Note: the PDK is modified. The flow below ran on ASAP7 with modified .lib files, in which the cells' delays, pin capacitances and power were randomly rescaled. The results are therefore not those of the original ASAP7. The other PDK files (.lef, .gds, wire RC) are unchanged.

## src/rtl/mbt_collect.sv

```systemverilog
// Return path of the four-lane Mandelbrot engine array: gathers one iteration
// count per lane for a launched pixel group and serialises them into frame-buffer writes.
module mbt_collect #(
    parameter int ITER_W = 8,
    parameter int H_RES  = 640,
    parameter int V_RES  = 480,
    parameter int ADDR_W = 19
) (
    input  logic              clk,
    input  logic              rst_n,
    input  logic              start,
    input  logic [15:0]       i_x,
    input  logic [15:0]       i_y,
    input  logic              done_0,
    input  logic              done_1,
    input  logic              done_2,
    input  logic              done_3,
    input  logic [ITER_W-1:0] iter_0,
    input  logic [ITER_W-1:0] iter_1,
    input  logic [ITER_W-1:0] iter_2,
    input  logic [ITER_W-1:0] iter_3,
    output logic              busy,
    output logic              fb_we,
    output logic [ADDR_W-1:0] fb_addr,
    output logic [ITER_W-1:0] fb_data,
    input  logic              fb_ready,
    output logic              frame_done,
    output logic              err_overrun
);

    typedef enum logic [1:0] {S_IDLE, S_WAIT, S_WRITE} state_t;

    state_t            state, state_nx;
    logic [15:0]       base_x, base_y;
    logic [ADDR_W-1:0] base_row;
    logic [3:0]        flags, flags_nx;
    logic [ITER_W-1:0] result    [4];
    logic [ITER_W-1:0] result_nx [4];
    logic [ITER_W-1:0] iter_in   [4];
    logic [3:0]        done_in;
    logic [1:0]        lane, lane_nx;
    logic [ITER_W-1:0] data_nx;
    logic              capture;
    logic [16:0]       cur_x, next_x;

    assign done_in = {done_3, done_2, done_1, done_0};

    always_comb begin
        iter_in[0] = iter_0;
        iter_in[1] = iter_1;
        iter_in[2] = iter_2;
        iter_in[3] = iter_3;
    end

    // Row base is pre-multiplied at capture, so the write path only adds the lane.
    assign cur_x   = {1'b0, base_x} + 17'(lane);
    assign next_x  = cur_x + 17'd1;
    assign fb_addr = base_row + ADDR_W'(cur_x);
    assign busy    = (state != S_IDLE);
    assign fb_we   = (state == S_WRITE);

    // NOTE: combinational logic uses blocking '=' with every output defaulted
    // first, so no path leaves a signal unassigned and infers a latch.
    always_comb begin
        state_nx  = state;
        flags_nx  = flags;
        result_nx = result;
        lane_nx   = lane;
        data_nx   = fb_data;
        capture   = 1'b0;
        unique case (state)
            S_IDLE: begin
                if (start) begin
                    capture  = 1'b1;
                    flags_nx = '0;
                    state_nx = S_WAIT;
                end
            end
            S_WAIT: begin
                for (int i = 0; i < 4; i++) begin
                    if (done_in[i] && !flags[i]) begin
                        flags_nx[i]  = 1'b1;
                        result_nx[i] = iter_in[i];
                    end
                end
                if (&flags_nx) begin
                    lane_nx  = 2'd0;
                    data_nx  = result_nx[0];
                    state_nx = (base_x < 16'(H_RES)) ? S_WRITE : S_IDLE;
                end
            end
            S_WRITE: begin
                if (fb_ready) begin
                    // Clipped lanes are always the trailing ones, so stopping early skips them.
                    if (lane == 2'd3 || next_x >= 17'(H_RES)) begin
                        state_nx = S_IDLE;
                        lane_nx  = 2'd0;
                    end else begin
                        lane_nx = lane + 2'd1;
                    end
                    data_nx = result[lane_nx];
                end
            end
            default: state_nx = S_IDLE;
        endcase
    end

    // NOTE: sequential state uses non-blocking '<='; the four result registers
    // are small enough that clearing them on reset costs nothing.
    always_ff @(posedge clk or negedge rst_n) begin
        if (!rst_n) begin
            state       <= S_IDLE;
            base_x      <= '0;
            base_y      <= '0;
            base_row    <= '0;
            flags       <= '0;
            lane        <= '0;
            fb_data     <= '0;
            frame_done  <= 1'b0;
            err_overrun <= 1'b0;
            for (int i = 0; i < 4; i++) result[i] <= '0;
        end else begin
            state      <= state_nx;
            flags      <= flags_nx;
            result     <= result_nx;
            lane       <= lane_nx;
            fb_data    <= data_nx;
            frame_done <= fb_we && fb_ready && (cur_x == 17'(H_RES - 1))
                          && (base_y == 16'(V_RES - 1));
            if (capture) begin
                base_x   <= i_x;
                base_y   <= i_y;
                base_row <= ADDR_W'(i_y) * ADDR_W'(H_RES);
            end
            if (start && state != S_IDLE) err_overrun <= 1'b1;
        end
    end

endmodule

```

## config.mk

```make
export PLATFORM = asap7
export DESIGN_NAME = mbt_collect
export DESIGN_NICKNAME = d
export VERILOG_FILES = /design/src/rtl/mbt_collect.sv
export SDC_FILE = /design/constraint.sdc
export NUM_CORES = 1
export LEC_CHECK = 0
export CAP_MARGIN = 20
export CORE_MARGIN = 1
export CORE_UTILIZATION = 44
export CORNER = TC
export CTS_CLUSTER_DIAMETER = 8
export DETAILED_ROUTE_END_ITERATION = 8
export DONT_BUFFER_PORTS = 1
export GPL_ROUTABILITY_DRIVEN = 0
export GPL_TIMING_DRIVEN = 1
export PLACE_DENSITY = 0.66
export SYNTH_ARGS = -nofsm -noshare
export SYNTH_HDL_FRONTEND = slang
export SYNTH_SLANG_ARGS = --single-unit
export TC_NLDM_LIB_FILES = /design/modified/asap7sc7p5t_AO_RVT_TT_nldm_211120.lib /design/modified/asap7sc7p5t_INVBUF_RVT_TT_nldm_220122.lib /design/modified/asap7sc7p5t_OA_RVT_TT_nldm_211120.lib /design/modified/asap7sc7p5t_SIMPLE_RVT_TT_nldm_211120.lib /design/modified/asap7sc7p5t_SEQ_RVT_TT_nldm_220123.lib
```

## constraint.sdc

```tcl
# times in ps, capacitances in fF
create_clock -name clk -period 1325 [get_ports clk]
set_input_delay 397.5 -clock clk [delete_from_list [all_inputs] [get_ports clk]]
set_output_delay 397.5 -clock clk [all_outputs]
set_load 5 [all_outputs]
```

## asap7_excerpts/config.mk

```make
# From asap7/config.mk (excerpt)
# A value set with ?= is a default, which the design's own settings replace.
export DONT_USE_CELLS          = *x1p*_ASAP7* *xp*_ASAP7*
export DONT_USE_CELLS          += SDF* ICG*
export IO_PLACER_H             ?= M4
export IO_PLACER_V             ?= M5
export PLACE_DENSITY ?= 0.60
export MIN_ROUTING_LAYER       ?= M2
export MIN_CLK_ROUTING_LAYER   ?= M4
export MAX_ROUTING_LAYER       ?= M7
```

## asap7_excerpts/tech.lef

```lef
# From asap7/lef/asap7_tech_1x_201209.lef (excerpt)
LAYER M2
  TYPE ROUTING ;
  DIRECTION HORIZONTAL ;
  WIDTH 0.018 ;
  PITCH 0.045 0.036 ;
END M2
LAYER M3
  TYPE ROUTING ;
  DIRECTION VERTICAL ;
  PITCH 0.036 ;
  WIDTH 0.018 ;
END M3
LAYER M4
  TYPE ROUTING ;
  DIRECTION HORIZONTAL ;
  PITCH 0.048 ;
  WIDTH 0.024 ;
END M4
LAYER M5
  TYPE ROUTING ;
  DIRECTION VERTICAL ;
  PITCH 0.048 ;
  WIDTH 0.024 ;
END M5
LAYER M6
  TYPE ROUTING ;
  DIRECTION HORIZONTAL ;
  PITCH 0.064 ;
  WIDTH 0.032 ;
END M6
LAYER M7
  TYPE ROUTING ;
  DIRECTION VERTICAL ;
  PITCH 0.064 ;
  WIDTH 0.032 ;
  TYPE ROUTING ;
  DIRECTION VERTICAL ;
END M7
# From asap7/lef/asap7sc7p5t_28_R_1x_220121a.lef (excerpt)
SITE asap7sc7p5t
  CLASS CORE ;
  SIZE 0.054 BY 0.270 ;
END asap7sc7p5t
```

## asap7_excerpts/setRC.tcl

```tcl
# From asap7/setRC.tcl (excerpt)
# Resistance in kohm and capacitance in fF, per um of wire. Final timing uses extracted values instead.
set_layer_rc -layer M2 -resistance 4.62311E-02 -capacitance 1.84542E-01
set_layer_rc -layer M3 -resistance 3.63251E-02 -capacitance 1.53955E-01
set_layer_rc -layer M4 -resistance 2.03083E-02 -capacitance 1.89434E-01
set_layer_rc -layer M5 -resistance 1.93005E-02 -capacitance 1.71593E-01
set_layer_rc -layer M6 -resistance 1.18619E-02 -capacitance 1.76146E-01
set_layer_rc -layer M7 -resistance 1.25311E-02 -capacitance 1.47030E-01
set_wire_rc -signal -resistance 3.23151E-02 -capacitance 1.73323E-01
set_wire_rc -clock -resistance 5.13971E-02 -capacitance 1.44549E-01
```

## asap7_excerpts/modified/cells.lib

```liberty
/* modified .lib: these are not the original PDK's values */
/* Excerpt of the modified library that the flow read. Cells: for some kinds of gate, the type with
   the most total area after synthesis of run 1. It also covers part of the worst setup path after
   synthesis of run 1. Delay tables are given for some arcs of that path, cut to the rows and
   columns near its slews and loads. Of an arc's conditions, only those that set its delay on the
   path are kept. Further tables are examples, with their first few index points only. Units and
   nominal conditions, the same in each file, are given once. Everything else is left out. */
/* /design/modified/asap7sc7p5t_AO_RVT_TT_nldm_211120.lib (modified) */
library (asap7sc7p5t_AO_RVT_TT_nldm_211120) {
  delay_model : table_lookup;
  capacitive_load_unit (1,ff);
  leakage_power_unit : "1pW";
  time_unit : "1ps";
  voltage_unit : "1V";
  input_threshold_pct_fall : 50;
  input_threshold_pct_rise : 50;
  nom_voltage : 0.7;
  output_threshold_pct_fall : 50;
  output_threshold_pct_rise : 50;
  slew_lower_threshold_pct_fall : 10;
  slew_lower_threshold_pct_rise : 10;
  slew_upper_threshold_pct_fall : 90;
  slew_upper_threshold_pct_rise : 90;
  lu_table_template (delay_template_7x7_x1) {
    variable_1 : input_net_transition;
    variable_2 : total_output_net_capacitance;
  }
  power_lut_template (power_template_7x7_x1) {
    variable_1 : input_transition_time;
    variable_2 : total_output_net_capacitance;
  }
  cell (AO21x1_ASAP7_75t_R) {
    area : 0.08748;
    leakage_power () {
      value : 99.4931;
    }
    pin (Y) {
      direction : output;
      function : "(A1 * A2) + (B)";
      internal_power () {
        related_pin : "B";
        when : "(!A1 * !A2)";
        rise_power (power_template_7x7_x1) {
          index_1 ("5, 10");
          index_2 ("0.72, 1.44");
          values ( \
            "0.102083, 0.106177", \
            "0.0978811, 0.101744" \
          );
        }
      }
    }
    pin (A1) {
      direction : input;
      capacitance : 0.461501;
      rise_capacitance : 0.461501;
      fall_capacitance : 0.454408;
    }
    pin (A2) {
      direction : input;
      capacitance : 0.473117;
      rise_capacitance : 0.473117;
      fall_capacitance : 0.472776;
    }
    pin (B) {
      direction : input;
      capacitance : 0.473712;
      rise_capacitance : 0.468543;
      fall_capacitance : 0.473712;
    }
  }
  cell (AO221x1_ASAP7_75t_R) {
    area : 0.1458;
    pin (Y) {
      direction : output;
      function : "(A1 * A2) + (B1 * B2) + (C)";
      timing () {
        related_pin : "A1";
        timing_sense : positive_unate;
        timing_type : combinational;
        when : "(A2 * B1 * !B2 * !C)";
        cell_fall (delay_template_7x7_x1) {
          index_1 ("10, 20, 40, 80");
          index_2 ("0.72, 1.44, 2.88");
          values ( \
            "37.8094, 42.3087, 49.7795", \
            "40.4045, 44.9235, 52.3853", \
            "45.0504, 49.6081, 57.1105", \
            "51.806, 56.5298, 64.27" \
          );
        }
      }
    }
    pin (A1) {
      direction : input;
      capacitance : 0.391685;
      rise_capacitance : 0.385884;
      fall_capacitance : 0.391685;
    }
    pin (A2) {
      direction : input;
      capacitance : 0.363213;
      rise_capacitance : 0.361375;
      fall_capacitance : 0.363213;
    }
    pin (B1) {
      direction : input;
      capacitance : 0.429804;
      rise_capacitance : 0.429645;
      fall_capacitance : 0.429804;
    }
    pin (B2) {
      direction : input;
      capacitance : 0.402512;
      rise_capacitance : 0.402512;
      fall_capacitance : 0.397906;
    }
    pin (C) {
      direction : input;
      capacitance : 0.399776;
      rise_capacitance : 0.394459;
      fall_capacitance : 0.399776;
    }
  }
}
/* /design/modified/asap7sc7p5t_INVBUF_RVT_TT_nldm_220122.lib (modified) */
library (asap7sc7p5t_INVBUF_RVT_TT_nldm_211120) {
  lu_table_template (delay_template_7x7_x1) {
    variable_1 : input_net_transition;
    variable_2 : total_output_net_capacitance;
  }
  cell (BUFx2_ASAP7_75t_R) {
    area : 0.0729;
    leakage_power () {
      value : 154.161;
    }
    pin (Y) {
      direction : output;
      function : "A";
      timing () {
        related_pin : "A";
        timing_sense : positive_unate;
        timing_type : combinational;
        cell_fall (delay_template_7x7_x1) {
          index_1 ("20, 40, 80");
          index_2 ("2.88, 5.76, 11.52");
          values ( \
            "26.8191, 32.0155, 41.7962", \
            "33.4216, 38.7057, 48.4234", \
            "42.5447, 48.1008, 57.9234" \
          );
        }
      }
    }
    pin (A) {
      direction : input;
      capacitance : 0.464823;
      rise_capacitance : 0.464823;
      fall_capacitance : 0.46478;
    }
  }
  cell (INVx1_ASAP7_75t_R) {
    area : 0.04374;
    leakage_power () {
      value : 48.0893;
    }
    pin (Y) {
      direction : output;
      function : "!A";
      timing () {
        related_pin : "A";
        timing_sense : negative_unate;
        timing_type : combinational;
        cell_rise (delay_template_7x7_x1) {
          index_1 ("5, 10, 20");
          index_2 ("0.72, 1.44");
          values ( \
            "5.87108, 8.36506", \
            "7.39446, 9.87351", \
            "9.85422, 12.9783" \
          );
        }
      }
    }
    pin (A) {
      direction : input;
      capacitance : 0.526939;
      rise_capacitance : 0.526939;
      fall_capacitance : 0.5267;
    }
  }
}
/* /design/modified/asap7sc7p5t_OA_RVT_TT_nldm_211120.lib (modified) */
library (asap7sc7p5t_OA_RVT_TT_nldm_211120) {
  lu_table_template (delay_template_7x7_x1) {
    variable_1 : input_net_transition;
    variable_2 : total_output_net_capacitance;
  }
  cell (OA211x2_ASAP7_75t_R) {
    area : 0.11664;
    pin (Y) {
      direction : output;
      function : "(A1 * B * C) + (A2 * B * C)";
      timing () {
        related_pin : "C";
        timing_sense : positive_unate;
        timing_type : combinational;
        when : "(A1 * A2 * B)";
        cell_fall (delay_template_7x7_x1) {
          index_1 ("10, 20, 40");
          index_2 ("1.44, 2.88");
          values ( \
            "56.0395, 61.9533", \
            "61.0508, 66.9582", \
            "72.1723, 78.071" \
          );
        }
      }
    }
    pin (A1) {
      direction : input;
      capacitance : 0.405116;
      rise_capacitance : 0.400992;
      fall_capacitance : 0.405116;
    }
    pin (A2) {
      direction : input;
      capacitance : 0.429034;
      rise_capacitance : 0.42882;
      fall_capacitance : 0.429034;
    }
    pin (B) {
      direction : input;
      capacitance : 0.326864;
      rise_capacitance : 0.326864;
      fall_capacitance : 0.321666;
    }
    pin (C) {
      direction : input;
      capacitance : 0.335697;
      rise_capacitance : 0.335697;
      fall_capacitance : 0.32856;
    }
  }
  cell (OA21x2_ASAP7_75t_R) {
    area : 0.10206;
    leakage_power () {
      value : 113.806;
    }
    pin (Y) {
      direction : output;
      function : "(A1 * B) + (A2 * B)";
    }
    pin (A1) {
      direction : input;
      capacitance : 0.460388;
      rise_capacitance : 0.45413;
      fall_capacitance : 0.460388;
    }
    pin (A2) {
      direction : input;
      capacitance : 0.48546;
      rise_capacitance : 0.484657;
      fall_capacitance : 0.48546;
    }
    pin (B) {
      direction : input;
      capacitance : 0.475303;
      rise_capacitance : 0.475303;
      fall_capacitance : 0.469042;
    }
  }
}
/* /design/modified/asap7sc7p5t_SIMPLE_RVT_TT_nldm_211120.lib (modified) */
library (asap7sc7p5t_SIMPLE_RVT_TT_nldm_211120) {
  lu_table_template (delay_template_7x7_x1) {
    variable_1 : input_net_transition;
    variable_2 : total_output_net_capacitance;
  }
  power_lut_template (power_template_7x7_x1) {
    variable_1 : input_transition_time;
    variable_2 : total_output_net_capacitance;
  }
  cell (AND2x2_ASAP7_75t_R) {
    area : 0.08748;
    leakage_power () {
      value : 172.254;
    }
    pin (Y) {
      direction : output;
      function : "(A * B)";
      timing () {
        related_pin : "B";
        timing_sense : positive_unate;
        timing_type : combinational;
        cell_rise (delay_template_7x7_x1) {
          index_1 ("10, 20, 40");
          index_2 ("1.44, 2.88");
          values ( \
            "23.1462, 27.1121", \
            "26.4991, 30.4358", \
            "32.1042, 36.1371" \
          );
        }
      }
    }
    pin (A) {
      direction : input;
      capacitance : 0.560658;
      rise_capacitance : 0.560658;
      fall_capacitance : 0.545319;
    }
    pin (B) {
      direction : input;
      capacitance : 0.610534;
      rise_capacitance : 0.610189;
      fall_capacitance : 0.610534;
    }
  }
  cell (FAx1_ASAP7_75t_R) {
    area : 0.20412;
    leakage_power () {
      value : 214.311;
    }
    pin (CON) {
      direction : output;
      function : "(!A * !B) + (!A * !CI) + (!B * !CI)";
    }
    pin (SN) {
      direction : output;
      function : "(A * B * !CI) + (A * !B * CI) + (!A * B * CI) + (!A * !B * !CI)";
    }
    pin (A) {
      direction : input;
      capacitance : 1.49811;
      rise_capacitance : 1.4951;
      fall_capacitance : 1.49811;
    }
    pin (B) {
      direction : input;
      capacitance : 1.6373;
      rise_capacitance : 1.63661;
      fall_capacitance : 1.6373;
    }
    pin (CI) {
      direction : input;
      capacitance : 1.22546;
      rise_capacitance : 1.22369;
      fall_capacitance : 1.22546;
    }
  }
  cell (MAJx2_ASAP7_75t_R) {
    area : 0.13122;
    pin (Y) {
      direction : output;
      function : "(A * B) + (A * C) + (B * C)";
      timing () {
        related_pin : "C";
        timing_sense : positive_unate;
        timing_type : combinational;
        when : "(!A * B)";
        cell_fall (delay_template_7x7_x1) {
          index_1 ("5, 10, 20");
          index_2 ("1.44, 2.88");
          values ( \
            "28.1867, 31.8802", \
            "29.8765, 33.5744", \
            "32.8703, 36.5692" \
          );
        }
      }
    }
    pin (A) {
      direction : input;
      capacitance : 0.490047;
      rise_capacitance : 0.489748;
      fall_capacitance : 0.490047;
    }
    pin (B) {
      direction : input;
      capacitance : 0.924722;
      rise_capacitance : 0.917391;
      fall_capacitance : 0.924722;
    }
    pin (C) {
      direction : input;
      capacitance : 0.786388;
      rise_capacitance : 0.786388;
      fall_capacitance : 0.785706;
    }
  }
  cell (NAND2x1_ASAP7_75t_R) {
    area : 0.08748;
    leakage_power () {
      value : 101.271;
    }
    pin (Y) {
      direction : output;
      function : "(!A) + (!B)";
      timing () {
        related_pin : "A";
        timing_sense : negative_unate;
        timing_type : combinational;
        cell_rise (delay_template_7x7_x1) {
          index_1 ("5, 10");
          index_2 ("0.72, 1.44");
          values ( \
            "12.3487, 15.8761", \
            "14.3901, 18.0333" \
          );
        }
      }
    }
    pin (A) {
      direction : input;
      capacitance : 1.04959;
      rise_capacitance : 1.04959;
      fall_capacitance : 1.01121;
    }
    pin (B) {
      direction : input;
      capacitance : 1.04975;
      rise_capacitance : 1.04817;
      fall_capacitance : 1.04975;
    }
  }
  cell (NOR2x1_ASAP7_75t_R) {
    area : 0.08748;
    leakage_power () {
      value : 77.9597;
    }
    pin (Y) {
      direction : output;
      function : "(!A * !B)";
      timing () {
        related_pin : "B";
        timing_sense : negative_unate;
        timing_type : combinational;
        cell_rise (delay_template_7x7_x1) {
          index_1 ("20, 40");
          index_2 ("0.72, 1.44, 2.88");
          values ( \
            "13.1374, 16.933, 23.1366", \
            "16.7729, 21.8429, 29.8108" \
          );
        }
      }
      internal_power () {
        related_pin : "B";
        rise_power (power_template_7x7_x1) {
          index_1 ("5, 10");
          index_2 ("0.72, 1.44");
          values ( \
            "0.230362, 0.234877", \
            "0.223058, 0.230005" \
          );
        }
      }
    }
    pin (A) {
      direction : input;
      capacitance : 0.941278;
      rise_capacitance : 0.905918;
      fall_capacitance : 0.941278;
    }
    pin (B) {
      direction : input;
      capacitance : 0.956149;
      rise_capacitance : 0.956149;
      fall_capacitance : 0.953827;
    }
  }
  cell (OR2x2_ASAP7_75t_R) {
    area : 0.08748;
    pin (Y) {
      direction : output;
      function : "(A) + (B)";
      timing () {
        related_pin : "B";
        timing_sense : positive_unate;
        timing_type : combinational;
        cell_fall (delay_template_7x7_x1) {
          index_1 ("40, 80");
          index_2 ("1.44, 2.88");
          values ( \
            "34.5967, 38.2116", \
            "43.3212, 47.0974" \
          );
        }
      }
    }
    pin (A) {
      direction : input;
      capacitance : 0.521919;
      rise_capacitance : 0.510322;
      fall_capacitance : 0.521919;
    }
    pin (B) {
      direction : input;
      capacitance : 0.536387;
      rise_capacitance : 0.536387;
      fall_capacitance : 0.535146;
    }
  }
  cell (OR3x1_ASAP7_75t_R) {
    area : 0.08748;
    leakage_power () {
      value : 105.702;
    }
    pin (Y) {
      direction : output;
      function : "(A) + (B) + (C)";
    }
    pin (A) {
      direction : input;
      capacitance : 0.609254;
      rise_capacitance : 0.609254;
      fall_capacitance : 0.607094;
    }
    pin (B) {
      direction : input;
      capacitance : 0.569654;
      rise_capacitance : 0.557995;
      fall_capacitance : 0.569654;
    }
    pin (C) {
      direction : input;
      capacitance : 0.569948;
      rise_capacitance : 0.557202;
      fall_capacitance : 0.569948;
    }
  }
  cell (TIEHIx1_ASAP7_75t_R) {
    area : 0.04374;
    leakage_power () {
      value : 0.587478;
    }
    pin (H) {
      direction : output;
      function : "1";
    }
  }
  cell (XNOR2x2_ASAP7_75t_R) {
    area : 0.16038;
    leakage_power () {
      value : 127.73;
    }
    pin (Y) {
      direction : output;
      function : "(A * B) + (!A * !B)";
      timing () {
        related_pin : "B";
        timing_sense : negative_unate;
        timing_type : combinational;
        when : "!A";
        cell_rise (delay_template_7x7_x1) {
          index_1 ("10, 20, 40, 80");
          index_2 ("1.44, 2.88");
          values ( \
            "25.2768, 28.0651", \
            "27.8139, 30.6233", \
            "32.0186, 34.8255", \
            "37.8302, 40.6433" \
          );
        }
      }
    }
    pin (A) {
      direction : input;
      capacitance : 1.15746;
      rise_capacitance : 1.15239;
      fall_capacitance : 1.15746;
    }
    pin (B) {
      direction : input;
      capacitance : 1.11901;
      rise_capacitance : 1.11901;
      fall_capacitance : 0.994566;
    }
  }
}
/* /design/modified/asap7sc7p5t_SEQ_RVT_TT_nldm_220123.lib (modified) */
library (asap7sc7p5t_SEQ_RVT_TT_nldm_220123) {
  lu_table_template (delay_template_7x7) {
    variable_1 : input_net_transition;
    variable_2 : total_output_net_capacitance;
  }
  power_lut_template (passive_power_template_7x1) {
    variable_1 : input_transition_time;
  }
  cell (DFFASRHQNx1_ASAP7_75t_R) {
    area : 0.37908;
    leakage_power () {
      value : 323.182;
    }
    pin (QN) {
      direction : output;
      function : "IQN";
      timing () {
        related_pin : "CLK";
        timing_sense : non_unate;
        timing_type : rising_edge;
        cell_fall (delay_template_7x7) {
          index_1 ("5, 10, 20");
          index_2 ("1.44, 2.88, 5.76");
          values ( \
            "70.9223, 82.0036, 98.3873", \
            "73.0266, 84.1134, 100.497", \
            "77.1246, 88.2136, 104.6" \
          );
        }
      }
    }
    pin (CLK) {
      direction : input;
      capacitance : 0.435125;
      rise_capacitance : 0.435125;
      fall_capacitance : 0.43343;
      internal_power () {
        when : "(!D * !RESETN * !SETN * !QN)";
        rise_power (passive_power_template_7x1) {
          index_1 ("5, 10");
          values ( \
            "0.363139, 0.359187" \
          );
        }
      }
    }
    pin (D) {
      direction : input;
      capacitance : 0.527978;
      rise_capacitance : 0.527978;
      fall_capacitance : 0.52523;
    }
    pin (RESETN) {
      direction : input;
      capacitance : 0.695403;
      rise_capacitance : 0.695403;
      fall_capacitance : 0.693085;
    }
    pin (SETN) {
      direction : input;
      capacitance : 1.01468;
      rise_capacitance : 1.01261;
      fall_capacitance : 1.01468;
    }
    ff (IQN,IQNN) {
      clear : "!SETN";
      clocked_on : "CLK";
      next_state : "!D";
      preset : "!RESETN";
    }
  }
}
```

# results with the modified .lib
* After elaboration in Yosys (flattened, before gate mapping)
Index checks and enable logic that the tools add are counted.
** Storage, ports and cells
- Flip-flop bits (word level) :: 94
- Input port bits :: 72
- Output and inout port bits :: 31
- Word-level logic and storage cells :: 86
** Operators by class
- Add/subtract/negate cells :: 4
- $mul :: 1
- $lt $le $gt $ge :: 3
- Equality and inequality tests :: 9
- Muxes and demuxes :: 31
- Bitwise gates (word level) :: 1
- Reduce and logical (&&, ||, !) cells :: 24
** Operators with widths (number)
- two-way mux 8 bit :: 5
- two-way mux 2 bit :: 10
- adder 19 x 17 -> 19 bit :: 1
- adder 16 x 2 -> 17 bit :: 1
- adder 17 x 1 -> 17 bit, second input constant :: 1
- equality test 17 x 10 -> 1 bit, second input constant :: 1
- >= comparator 17 x 10 -> 1 bit, second input constant :: 1
- binary-select mux 8 bit (select 2 bit) :: 1
- equality test 16 x 9 -> 1 bit, second input constant :: 1
- < comparator 16 x 10 -> 1 bit, second input constant :: 1
- multiplier 16 x 3 -> 12 bit, second input constant :: 1
- case mux 8 bit (2 select lines) :: 1
- two-way mux 1 bit :: 10
- logical AND 1 bit :: 8
- case mux 4 bit (2 select lines) :: 1
- AND reduction 2 bit :: 4
- AND reduction 4 bit :: 2
- case mux 2 bit (3 select lines) :: 1
- nonzero test 2 bit :: 3
- equality test 2 bit, second input constant :: 2
- zero test 1 bit :: 4
- two-way mux 4 bit :: 1
- != test 2 x 1 -> 1 bit, second input constant :: 2
- != test 2 bit, second input constant :: 2
- 8 further kinds :: 8

* Longest topological paths before layout
Gate-level depths: netlist of run 1.
- Word-level depth :: 13
- Mapped depth :: 20

* Worst setup path before layout of run 1
Ideal clock, no wire load.
- Kind :: register -> output
- Start point :: register lane[0]
- End point :: output port fb_addr[16]
- Data arrival time :: 796.8 ps
- Data required time :: 927.5 ps
- Path slack :: 130.7 ps
- Stages on the path, launching flop included :: 21
- Buffers on the path :: 3
- Cells stage by stage :: DFFASRHQNx1 > BUFx2 > BUFx2 > NOR2x1 > FAx1 > OR4x1 > BUFx6f > OR3x1 > XNOR2x2 > AND2x2 > FAx1 > OR2x2 > OA31x2 > MAJx2 > MAJx2 > OA21x2 > AO221x1 > OR3x2 > OA211x2 > OR3x1 > XNOR2x1
** On the way
- Word-level cells in the longest chain between the ends :: 2
** RTL lines
- from (decl) :: RTL line 41 : logic [1:0] lane, lane_nx;
- from (signal assigned) :: RTL line 126 : lane <= lane_nx;
- adder 16 x 2 -> 17 bit :: RTL line 56 : assign cur_x = {1'b0, base_x} + 17'(lane);
- adder 19 x 17 -> 19 bit :: RTL line 58 : assign fb_addr = base_row + ADDR_W'(cur_x);
- to (decl) :: RTL line 24 : output logic [ADDR_W-1:0] fb_addr,
Every way passes these cells.

* Final worst setup path of run 1
- Start point :: register lane[1]
- End point :: output port fb_addr[16]
Same word-level chain as after synthesis.

* The excerpt's cells in the synthesized netlist of run 1
** Instances and area
- DFFASRHQNx1 :: number 92, total area 34.875 um^2
- AO21x1 :: number 81, total area 7.086 um^2
- NOR2x1 :: number 57, total area 4.986 um^2
- OA21x2 :: number 38, total area 3.878 um^2
- XNOR2x2 :: number 20, total area 3.208 um^2
- AND2x2 :: number 35, total area 3.062 um^2
- BUFx2 :: number 38, total area 2.770 um^2
- NAND2x1 :: number 28, total area 2.449 um^2
- FAx1 :: number 10, total area 2.041 um^2
- INVx1 :: number 46, total area 2.012 um^2
- OA211x2 :: number 15, total area 1.750 um^2
- OR3x1 :: number 16, total area 1.400 um^2
- OR2x2 :: number 10, total area 0.875 um^2
- MAJx2 :: number 5, total area 0.656 um^2
- AO221x1 :: number 3, total area 0.437 um^2
- TIEHIx1 :: number 1, total area 0.044 um^2
- other types (18) :: number 96, total area 11.926 um^2
- total :: number 591, total area 83.456 um^2

* Slew, load and delay along the worst setup path after synthesis of run 1
Ideal clock, no wire load.
** Launch
- Kind :: register -> output
- Launch clock arrival :: 0.0 ps
** Arc by arc
- DFFASRHQNx1 :: pins CLK->QN, edges rise->fall, slew at the input 0.0 ps, fanout 3, output load 2.10 fF, arc delay 73.9 ps
- BUFx2 :: pins A->Y, edges fall->fall, slew at the input 39.7 ps, fanout 10, output load 6.01 fF, arc delay 39.0 ps
- BUFx2 :: pins A->Y, edges fall->fall, slew at the input 25.0 ps, fanout 10, output load 6.66 fF, arc delay 35.2 ps
- NOR2x1 :: pins B->Y, edges fall->rise, slew at the input 26.8 ps, fanout 1, output load 1.22 fF, arc delay 17.3 ps
- FAx1 :: pins CI->CON, edges rise->fall, slew at the input 22.4 ps, fanout 4, output load 3.09 fF, arc delay 35.0 ps
- OR4x1 :: pins D->Y, edges fall->fall, slew at the input 55.2 ps, fanout 1, output load 1.05 fF, arc delay 48.6 ps
- BUFx6f :: pins A->Y, edges fall->fall, slew at the input 17.8 ps, fanout 10, output load 7.35 fF, arc delay 23.7 ps
- OR3x1 :: pins C->Y, edges fall->fall, slew at the input 13.1 ps, fanout 5, output load 3.77 fF, arc delay 44.1 ps
- XNOR2x2 :: pins B->Y, edges fall->rise, slew at the input 33.7 ps, fanout 2, output load 1.73 fF, arc delay 31.2 ps
- AND2x2 :: pins B->Y, edges rise->rise, slew at the input 12.2 ps, fanout 1, output load 1.22 fF, arc delay 23.3 ps
- FAx1 :: pins CI->CON, edges rise->fall, slew at the input 12.1 ps, fanout 3, output load 2.78 fF, arc delay 29.7 ps
- OR2x2 :: pins B->Y, edges fall->fall, slew at the input 49.7 ps, fanout 1, output load 0.41 fF, arc delay 34.1 ps
- OA31x2 :: pins B1->Y, edges fall->fall, slew at the input 9.5 ps, fanout 1, output load 0.79 fF, arc delay 37.8 ps
- MAJx2 :: pins C->Y, edges fall->fall, slew at the input 16.2 ps, fanout 2, output load 1.94 fF, arc delay 33.0 ps
- MAJx2 :: pins C->Y, edges fall->fall, slew at the input 15.3 ps, fanout 3, output load 1.34 fF, arc delay 31.2 ps
- OA21x2 :: pins A2->Y, edges fall->fall, slew at the input 13.3 ps, fanout 6, output load 4.00 fF, arc delay 46.2 ps
- AO221x1 :: pins A1->Y, edges fall->fall, slew at the input 28.7 ps, fanout 1, output load 0.60 fF, arc delay 41.7 ps
- OR3x2 :: pins C->Y, edges fall->fall, slew at the input 14.4 ps, fanout 6, output load 3.73 fF, arc delay 44.9 ps
- OA211x2 :: pins C->Y, edges fall->fall, slew at the input 23.3 ps, fanout 1, output load 0.57 fF, arc delay 59.3 ps
- OR3x1 :: pins B->Y, edges fall->fall, slew at the input 18.3 ps, fanout 1, output load 1.80 fF, arc delay 37.1 ps
- XNOR2x1 :: pins B->Y, edges fall->fall, slew at the input 19.9 ps, fanout 1, output load 5.00 fF, arc delay 30.4 ps
** At the end point
- Data arrival time :: 796.8 ps
- Data required time :: 927.5 ps
- Path slack :: 130.7 ps

# results with the modified .lib
==> impl_metrics.yaml, run 1 <==
outcome:
  outcome: "finished, final reports clean"
pwr:
  irDropWorstVdd_v: 0.00166
  p_per_area_nw_per_um2: 6100
  power_mw: 0.546
  p_leak_nw: 53.0
layout:
  final_area_um2: 89.5
  drive_gt1_share_pct: 24.4
  area_growth_pct: 7.27
  fill_cells: 938
  nets: 738
  finalCoreUtilization_pct: 48.3
  final_cells: 760
  num_antenna_cells: 0
clock_tree:
  cts_tree: "built"
  clk_latency_ps: 64
  numCtsBuffers: 9
  ctsResizeCount: 0
  ctsLongestPathBuffers: 2
  numClockSinks: 92
  postCtsHoldBufs: 0
  cts_max_level: 3
  path_clk_slew_ps: 27
  cts_root_buffer: "BUFx4"
  postCtsSetupBuffers: 0
place:
  dpl_worst_slack_ps: 124
  placedInstanceArea_um2: 87.6
  dp.cells: 745
  hpwl_mm: 1.25
  portBuffers: 0
synth:
  syn_area_um2: 83.5
  ys_ff_latch: 92
  synth.distinct_cells: 34
  syn_area_per_cell_um2: 0.141
  synth.most_common_cell: "DFFASRHQNx1"
  synth_ff_type: "DFFASRHQNx1"
  yosysSeqAreaShare_pct: 41.8
  netlist_top_cells_area: "DFFASRHQNx1, AO21x1, NOR2x1, OA21x2, XNOR2x2"
  yosys.area.top_type: "DFFASRHQNx1"
  async_reset_ff_share_pct: 100
  syn_inst: 591
  synthTopCellsByCount: "DFFASRHQNx1, AO21x1, NOR2x1"
  ys_warn_count: 1
  synth_top_area_share_pct: 41.8
floorplanning:
  die_w_um: 15.8
  die_h_um: 15.8
  io_pins: 103
  fp.dieArea_um2: 249
  rows: 50
  start_util_pct: 45.1
  core_area_um2: 185
route:
  routed-wl-m4_um: 167
  drt_wl_total_mm: 1.65
  dr.first_iter.drc_count: 156
  via_per_inst: 7.16
  routed-wl-m3_um: 703
  drc: 0
  wl_per_cell_um: 2.17
  num_vias: 5438
  ant_nets: 0
  route.layer.m2.wl_um: 657
  dr.pass1.iters: 4
sta:
  rsz0062_at_grt: "no"
  finalCritPeriodShare_pct: 96.2
  slew_violations: 0
  tns_ps: 0
  setup_slack_ps: 50.4
  skew_ps: 4.03
  finalHoldViolCount: 0
  clock.fmax_mhz: 785
  final.min_clock_period_ps: 1275
  relSlewSlack_pct: 30.1
  setup_violations: 0
  whs_ps: 71.5
  tightest_slew_ps: 224
worst_setup_path:
  end_kind: "output port"
  cp-start-kind: "register"
  regToRegSetupSlack_ps: 661
  crit_fanout: 11
  arrival_ps: 877
  worstPathRequired_ps: 928
  path_class: "reg2out"
grt:
  grt_max_degree: 93
  grt_pass1_wl_mm: 2.54
  overflow: 0
  grt_pass1_vias: 4973
  grt.total_usage_pct: 8.06
run:
  max_cap_violations: 0
hold_path:
  hp-class: "reg2reg"
## cells in the final DEF, fill, tap and decap left out, drive strengths merged, types with 6 or more instances in the layout
cell type / netlist / layout
FA: 10 / 10
AND2: 35 / 35
NOR2: 57 / 57
AO21: 81 / 81
OA211: 15 / 15
OR3: 17 / 17
NAND2: 28 / 28
INV: 46 / 50
BUF: 40 / 13
OAI21: 7 / 7
AND4: 6 / 6
TIEHI: 1 / 92
XNOR2: 21 / 21
OR2: 10 / 10
DFFASRHQN: 92 / 92
XOR2: 17 / 17
AND3: 28 / 28
AOI21: 7 / 7
OA21: 38 / 38
## per-layer routing
metal | GRT usage [%] | share of wire [%] | up-vias
M2 | 19.5 | 40 | 3042
M3 | 13.7 | 43 | 312
M6 | 0 | 0 | 0
M7 | 0 | 0 | -
M5 | 3.95 | 7.2 | 0
M4 | 3.10 | 10 | 87
M1 | - | - | 1997
## state kept, by name, summed over array words and instances, names as in the netlist
name and count:
result 32, base_x 16, base_y 16, base_row 10, fb_data 8, flags 4, lane 2, state 2
err_overrun 1, frame_done 1
## cell type report
type | instances | area [µm²] | area share (%)
multi-input combinational | 412 | 43.5 | 48.6
sequential | 92 | 34.9 | 39.0
tie | 92 | 4.02 | 4.50
tap | 100 | 2.92 | 3.26
inverter | 46 | 2.01 | 2.25
clock buffer | 10 | 1.36 | 1.51
clock inverter | 5 | 0.612 | 0.684
timing repair buffer | 3 | 0.262 | 0.293
## where the power goes
part | internal, mW | leakage, nW | total, mW | switching [mW]
clock | 0.0204 | 2.45 | 0.0474 | 0.0270
sequential | 0.184 | 18.1 | 0.225 | 0.0414
combinational | 0.140 | 32.4 | 0.274 | 0.133
total | 0.345 | 53.0 | 0.546 | 0.202
## worst paths after layout
check | end | start | depth (start not counted)
setup / recovery | fb_addr[16] | lane[1]$_DFFE_PN0P_ | 17
hold / removal | fb_data[1]$_DFFE_PN0P_ | fb_data[1]$_DFFE_PN0P_ | 1
setup reg to reg | fb_data[1]$_DFFE_PN0P_ | lane[1]$_DFFE_PN0P_ | 13
hold reg to reg | fb_data[1]$_DFFE_PN0P_ | fb_data[1]$_DFFE_PN0P_ | 1
max in group asynchronous | fb_data[1]$_DFFE_PN0P_ | rst_n | 0
min in group asynchronous | base_y[9]$_DFFE_PN0P_ | rst_n | 0
## kinds of logic after synthesis
group	synth area share, %
buffers and inverters	6.08
other	0.0524
xor gates and xnor gates	7.32
AOI/OAI and AO/OA	20.5
and+or+nand+nor	21.0
DFF	41.8
adders and majority gates	3.23
## worst max-delay path: stages (launching register included)
cell and delay, ps:
DFFASRHQNx1 76, INVx1 42, FAx1 57, OR4x1 82, OR3x1 56, XNOR2x2 33, AND2x2 24, FAx1 31
OR2x2 35, OA31x2 38, MAJx2 33, MAJx2 33, OA21x2 48, AO221x1 43, OR3x2 47, OA211x2 62
OR3x1 38, XNOR2x1 31
No activity file was read; power rests on OpenSTA's default activity.
==> run 2: changes to the inputs <==
--- a/config.mk
+++ b/config.mk
@@ -15,6 +15,7 @@
 export GPL_ROUTABILITY_DRIVEN = 0
 export GPL_TIMING_DRIVEN = 1
 export PLACE_DENSITY = 0.66
+export REMOVE_ABC_BUFFERS = 1
 export SYNTH_ARGS = -nofsm -noshare
 export SYNTH_HDL_FRONTEND = slang
 export SYNTH_SLANG_ARGS = --single-unit
# results with the modified .lib
==> impl_metrics.yaml, run 2 (same netlist as run 1, synthesis figures left out) <==
clock_tree:
  cts_root_buffer: "BUFx4"
  numClockSinks: 92
  ctsLongestPathBuffers: 2
  postCtsSetupBuffers: 0
  numCtsBuffers: 9
  cts_max_level: 3
  postCtsHoldBufs: 0
  clk_latency_ps: 66
  ctsResizeCount: 0
  path_clk_slew_ps: 28
  cts_tree: "built"
sta:
  clock.fmax_mhz: 782
  rsz0062_at_grt: "no"
  skew_ps: 4.65
  setup_violations: 0
  tns_ps: 0
  finalHoldViolCount: 0
  tightest_slew_ps: 236
  relSlewSlack_pct: 26.4
  slew_violations: 0
  final.min_clock_period_ps: 1278
  finalCritPeriodShare_pct: 96.5
floorplanning:
  die_w_um: 15.8
  core_area_um2: 185
  fp.dieArea_um2: 249
  die_h_um: 15.8
  io_pins: 103
  start_util_pct: 45.1
  rows: 50
route:
  num_vias: 5376
  drt_wl_total_mm: 1.65
  drc: 0
  dr.pass1.iters: 3
  dr.first_iter.drc_count: 114
  ant_nets: 0
  wl_per_cell_um: 2.17
  via_per_inst: 7.06
layout:
  nets: 738
  num_antenna_cells: 0
  final_cells: 761
  reg.largest.list: "result: 32 flops, base_x: 16 flops, base_y: 16 flops"
  fill_cells: 953
  final_cell_mix: "DFFASRHQNx1, TIEHIx1, AO21x1, NOR2x1, INVx1"
  largest_reg_flops: 32
  drive_gt1_share_pct: 24.5
  area_growth_pct: 8.75
  regMostFlops: "result"
  finalCoreUtilization_pct: 49.0
worst_setup_path:
  cp-start-kind: "register"
  crit_fanout: 11
  path_cells: "INVx1 > FAx1 > OR4x1 > OR3x1 > XNOR2x2 > AND2x2 > FAx1 > OR2x2 > OA31x2 > MAJx2 > MAJx2 > OA21x2 > AO221x1 > OR3x2 > OA211x2 > OR3x1 > XNOR2x1"
  end_kind: "output port"
  path_class: "reg2out"
  worstPathRequired_ps: 928
  arrival_ps: 881
  critPathBufInv: 1
  critPathSlowestCell: "OR4x1"
  critPathMaxStageDelay_ps: 80
  crit_family: "simple AND/OR/NAND/NOR gates"
hold_path:
  hp-class: "reg2reg"
grt:
  grt_max_degree: 93
  grt_pass1_vias: 4974
  overflow: 0
  grt_pass1_wl_mm: 2.57
  grt.total_usage_pct: 8.14
place:
  dp.cells: 745
  portBuffers: 0
  hpwl_mm: 1.23
run:
  max_cap_violations: 0
pwr:
  irDropWorstVdd_v: 0.00168
  p_leak_nw: 55.4
  p_per_area_nw_per_um2: 6260
outcome:
  outcome: "finished, final reports clean"
-- run 2: cell count changes in the layout (fill, tap and decap cells not counted), sizes merged --
cell,delta
INV,-3
BUF,+4
-- run 2: path summary, 6_finish.rpt --
| check | cells after the start | to | slack (ps) | from |
|---|---|---|---|---|
| max reg2reg | 13 | fb_data[1]$_DFFE_PN0P_ | 668 | lane[1]$_DFFE_PN0P_ |
| min | 1 | fb_data[0]$_DFFE_PN0P_ | 69 | fb_data[0]$_DFFE_PN0P_ |
| max in group asynchronous | 0 | base_y[2]$_DFFE_PN0P_ | 989 | rst_n |
| min reg2reg | 1 | fb_data[0]$_DFFE_PN0P_ | 69 | fb_data[0]$_DFFE_PN0P_ |
| max | 17 | fb_addr[16] | 47 | lane[1]$_DFFE_PN0P_ |
| min in group asynchronous | 0 | base_x[15]$_DFFE_PN0P_ | 299 | rst_n |
-- run 2: where the power goes --
group | switching (mW) | internal (mW) | leakage, nW | total, mW
clock network | 0.0286 | 0.0413 | 4.86 | 0.0700
logic | 0.133 | 0.140 | 32.4 | 0.274
registers | 0.0409 | 0.184 | 18.1 | 0.225
total | 0.203 | 0.366 | 55.4 | 0.569
-- run 2: final cells by class --
type | instances | area [µm²] | area share [%]
Multi-Input combinational cell | 412 | 43.5 | 47.9
Sequential cell | 92 | 34.9 | 38.4
Tie cell | 92 | 4.02 | 4.43
Tap cell | 100 | 2.92 | 3.21
Clock buffer | 14 | 2.78 | 3.07
Inverter | 46 | 2.01 | 2.22
Clock inverter | 2 | 0.423 | 0.466
Timing Repair Buffer | 3 | 0.262 | 0.289
-- run 2: routing by layer --
layer / global-route usage [%] / share of wire (%) / wire (µm) / up-vias
M1: - / - / - / 1999
M2: 18.3 / 36 / 601 / 2977
M3: 14.6 / 45 / 734 / 333
M4: 4.29 / 13 / 218 / 65
M5: 3.24 / 5.8 / 95 / 2
M6: 0 / 0 / 0 / 0
M7: 0 / 0 / 0 / -
-- run 2: worst reg2reg max path: cells and delay by family (launching register included) --
family	cells	stage delay (ps)
compound gates	6	235
fa+ha+maj	1	57
simple gates	5	223
flops	1	78
buf+inv	1	43
-- run 2: metrics by stage --
step / instance area, µm² / hold slack (ps) / setup WS (ps) / total power, mW
3_5_place_dp: 87.6 / 70.9 / 121 / 0.503
5_1_grt: 90.8 / 72.0 / 9.28 / 0.587
6_report: 90.8 / 68.6 / 46.8 / 0.569
2_1_floorplan: 84.4 / 67.9 / 107 / 0.478
3_3_place_gp: 87.6 / 70.7 / 135 / 0.500
4_1_cts: 90.8 / 69.7 / 42.9 / 0.571
==> run 3: changes to the inputs <==
--- a/config.mk
+++ b/config.mk
@@ -5,6 +5,7 @@
 export SDC_FILE = /design/constraint.sdc
 export NUM_CORES = 1
 export LEC_CHECK = 0
+export ABC_AREA = 1
 export CAP_MARGIN = 20
 export CORE_MARGIN = 1
 export CORE_UTILIZATION = 44
==> constraint.sdc (replaced) <==
# times in ps, capacitances in fF
create_clock -name clk -period 1650 [get_ports clk]
set_input_delay 495 -clock clk [delete_from_list [all_inputs] [get_ports clk]]
set_output_delay 495 -clock clk [all_outputs]
set_load 5 [all_outputs]
# results with the modified .lib
==> impl_metrics.yaml, run 3 <==
outcome:
  outcome: "finished, final reports clean"
clock_tree:
  clk_latency_ps: 64
  cts_tree: "built"
  ctsLongestPathBuffers: 2
  path_clk_slew_ps: 26
  numCtsBuffers: 9
  numClockSinks: 92
  cts_max_level: 3
  postCtsHoldBufs: 0
  postCtsSetupBuffers: 0
  ctsResizeCount: 0
  cts_root_buffer: "BUFx4"
synth:
  synth.most_common_cell: "NOR2x1"
  yosys.area.top_type: "DFFASRHQNx1"
  synth.distinct_cells: 34
  async_reset_ff_share_pct: 100
  syn_area_per_cell_um2: 0.136
  ys_warn_count: 1
  synth_top_area_share_pct: 39.3
  syn_inst: 651
  yosysSeqAreaShare_pct: 39.3
  syn_area_um2: 88.8
  ys_ff_latch: 92
  netlist_top_cells_area: "DFFASRHQNx1, NOR2x1, XOR2x2, AO21x1, INVx1"
  synth_ff_type: "DFFASRHQNx1"
  synthTopCellsByCount: "NOR2x1, DFFASRHQNx1, INVx1"
route:
  drc: 0
  ant_nets: 0
  via_per_inst: 6.54
  dr.pass1.iters: 4
  num_vias: 5435
  wl_per_cell_um: 2.03
  dr.first_iter.drc_count: 102
  drt_wl_total_mm: 1.69
worst_setup_path:
  end_kind: "output port"
  path_class: "reg2out"
  regToRegSetupSlack_ps: 848
  crit_fanout: 9
  worstPathRequired_ps: 1155
  cp-start-kind: "register"
  arrival_ps: 721
sta:
  clock.fmax_mhz: 823
  slew_violations: 0
  tightest_slew_ps: 236
  skew_ps: 3.86
  finalHoldViolCount: 0
  finalCritPeriodShare_pct: 73.7
  relSlewSlack_pct: 26.4
  whs_ps: 86.4
  tns_ps: 0
  rsz0062_at_grt: "no"
  setup_slack_ps: 434
  final.min_clock_period_ps: 1216
  setup_violations: 0
pwr:
  p_per_area_nw_per_um2: 4650
  power_mw: 0.442
  p_leak_nw: 52.5
  irDropWorstVdd_v: 0.00129
hold_path:
  hp-class: "reg2reg"
place:
  dpl_worst_slack_ps: 506
  placedInstanceArea_um2: 93.2
  portBuffers: 0
  hpwl_mm: 1.33
  dp.cells: 815
grt:
  grt.total_usage_pct: 8.08
  grt_pass1_vias: 5208
  grt_pass1_wl_mm: 2.72
  grt_max_degree: 93
  overflow: 0
layout:
  area_growth_pct: 7.13
  reg.largest.list: "result: 32 flops, base_x: 16 flops, base_y: 16 flops"
  nets: 804
  finalCoreUtilization_pct: 47.9
  num_antenna_cells: 0
  final_area_um2: 95.1
  largest_reg_flops: 32
  drive_gt1_share_pct: 16.8
  layout_commonest_cell: "NOR2x1"
  final_cell_mix: "NOR2x1, DFFASRHQNx1, TIEHIx1, INVx1, AO21x1"
  final_cells: 831
  regMostFlops: "result"
floorplanning:
  die_w_um: 16.2
  io_pins: 103
  core_area_um2: 199
  fp.dieArea_um2: 263
  rows: 52
  die_h_um: 16.2
  start_util_pct: 44.7
run:
  max_cap_violations: 0
==> run 3: cell count changes in the layout (fill, tap and decap cells not counted), sizes merged, moves of 12 or more <==
cell	change
XOR2	+22
AOI21	+20
XNOR2	-12
INV	+42
AND2	-14
AND3	-13
OA211	-15
NOR2	+82
OA21	-15
==> run 3: worst paths after layout <==
check                                              start                  endpoint  cells after the start
worst max register to register       lane[0]$_DFFE_PN0P_    fb_data[5]$_DFFE_PN0P_                     14
worst min register to register  base_row[13]$_DFFE_PN0P_  base_row[13]$_DFFE_PN0P_                      2
worst min-delay path            base_row[13]$_DFFE_PN0P_  base_row[13]$_DFFE_PN0P_                      2
max in group asynchronous                          rst_n  base_row[11]$_DFFE_PN0P_                      0
min in group asynchronous                          rst_n    result[31]$_DFFE_PN0P_                      0
worst max-delay path                 lane[0]$_DFFE_PN0P_               fb_addr[18]                     16
==> run 3: cells by family (layout without fill, tap and decap cells) <==
logic type / count (synthesis) / in the layout / synth area share [%]
compound gates: 147 / 147 / 17.3
xor+xnor: 48 / 48 / 8.67
fa+ha+maj: 13 / 13 / 2.74
buf+inv: 119 / 104 / 7.36
flops: 92 / 92 / 39.3
other cells: 1 / 92 / 0.0493
simple gates: 231 / 231 / 24.6
==> run 3: cell type report <==
class	instances	area [µm²]
Tie cell	92	4.02
Multi-Input combinational cell	439	47.3
Sequential cell	92	34.9
Clock buffer	14	1.74
Inverter	87	3.85
Tap cell	104	3.03
Clock inverter	2	0.175
Timing Repair Buffer	1	0.0875
Fill cell	1054	104
==> run 3: metal layers <==
metal / track usage (%) / part of all wire [%] / vias up / wire (µm)
M4: 3.51 / 12 / 64 / 195
M5: 3.46 / 5.9 / 0 / 99
M2: 17.5 / 36 / 2994 / 600
M1: - / - / 2084 / -
M7: 0 / 0 / - / 0
M6: 0 / 0 / 0 / 0
M3: 15.4 / 47 / 293 / 793
==> run 3: report_power, final <==
| part | total (mW) | switching (mW) | leakage (nW) | internal, mW |
|---|---|---|---|---|
| Combinational | 0.225 | 0.125 | 32.1 | 0.100 |
| Clock | 0.0396 | 0.0211 | 2.68 | 0.0185 |
| Sequential | 0.178 | 0.0296 | 17.8 | 0.148 |
==> run 3: critical path, cell delays in order, from the launching register on <==
cell         delay (ps)
DFFASRHQNx1         117
NOR2x1               31
FAx1                 91
NOR3x2               67
NAND3x1              33
XOR2x2               31
AND2x2               25
FAx1                 36
MAJx2                35
AOI21x1              17
AOI21x1              21
NOR2x1               22
AOI21x1              32
NOR2x1               19
NOR2x1               21
NOR3x1               18
XNOR2x2              36
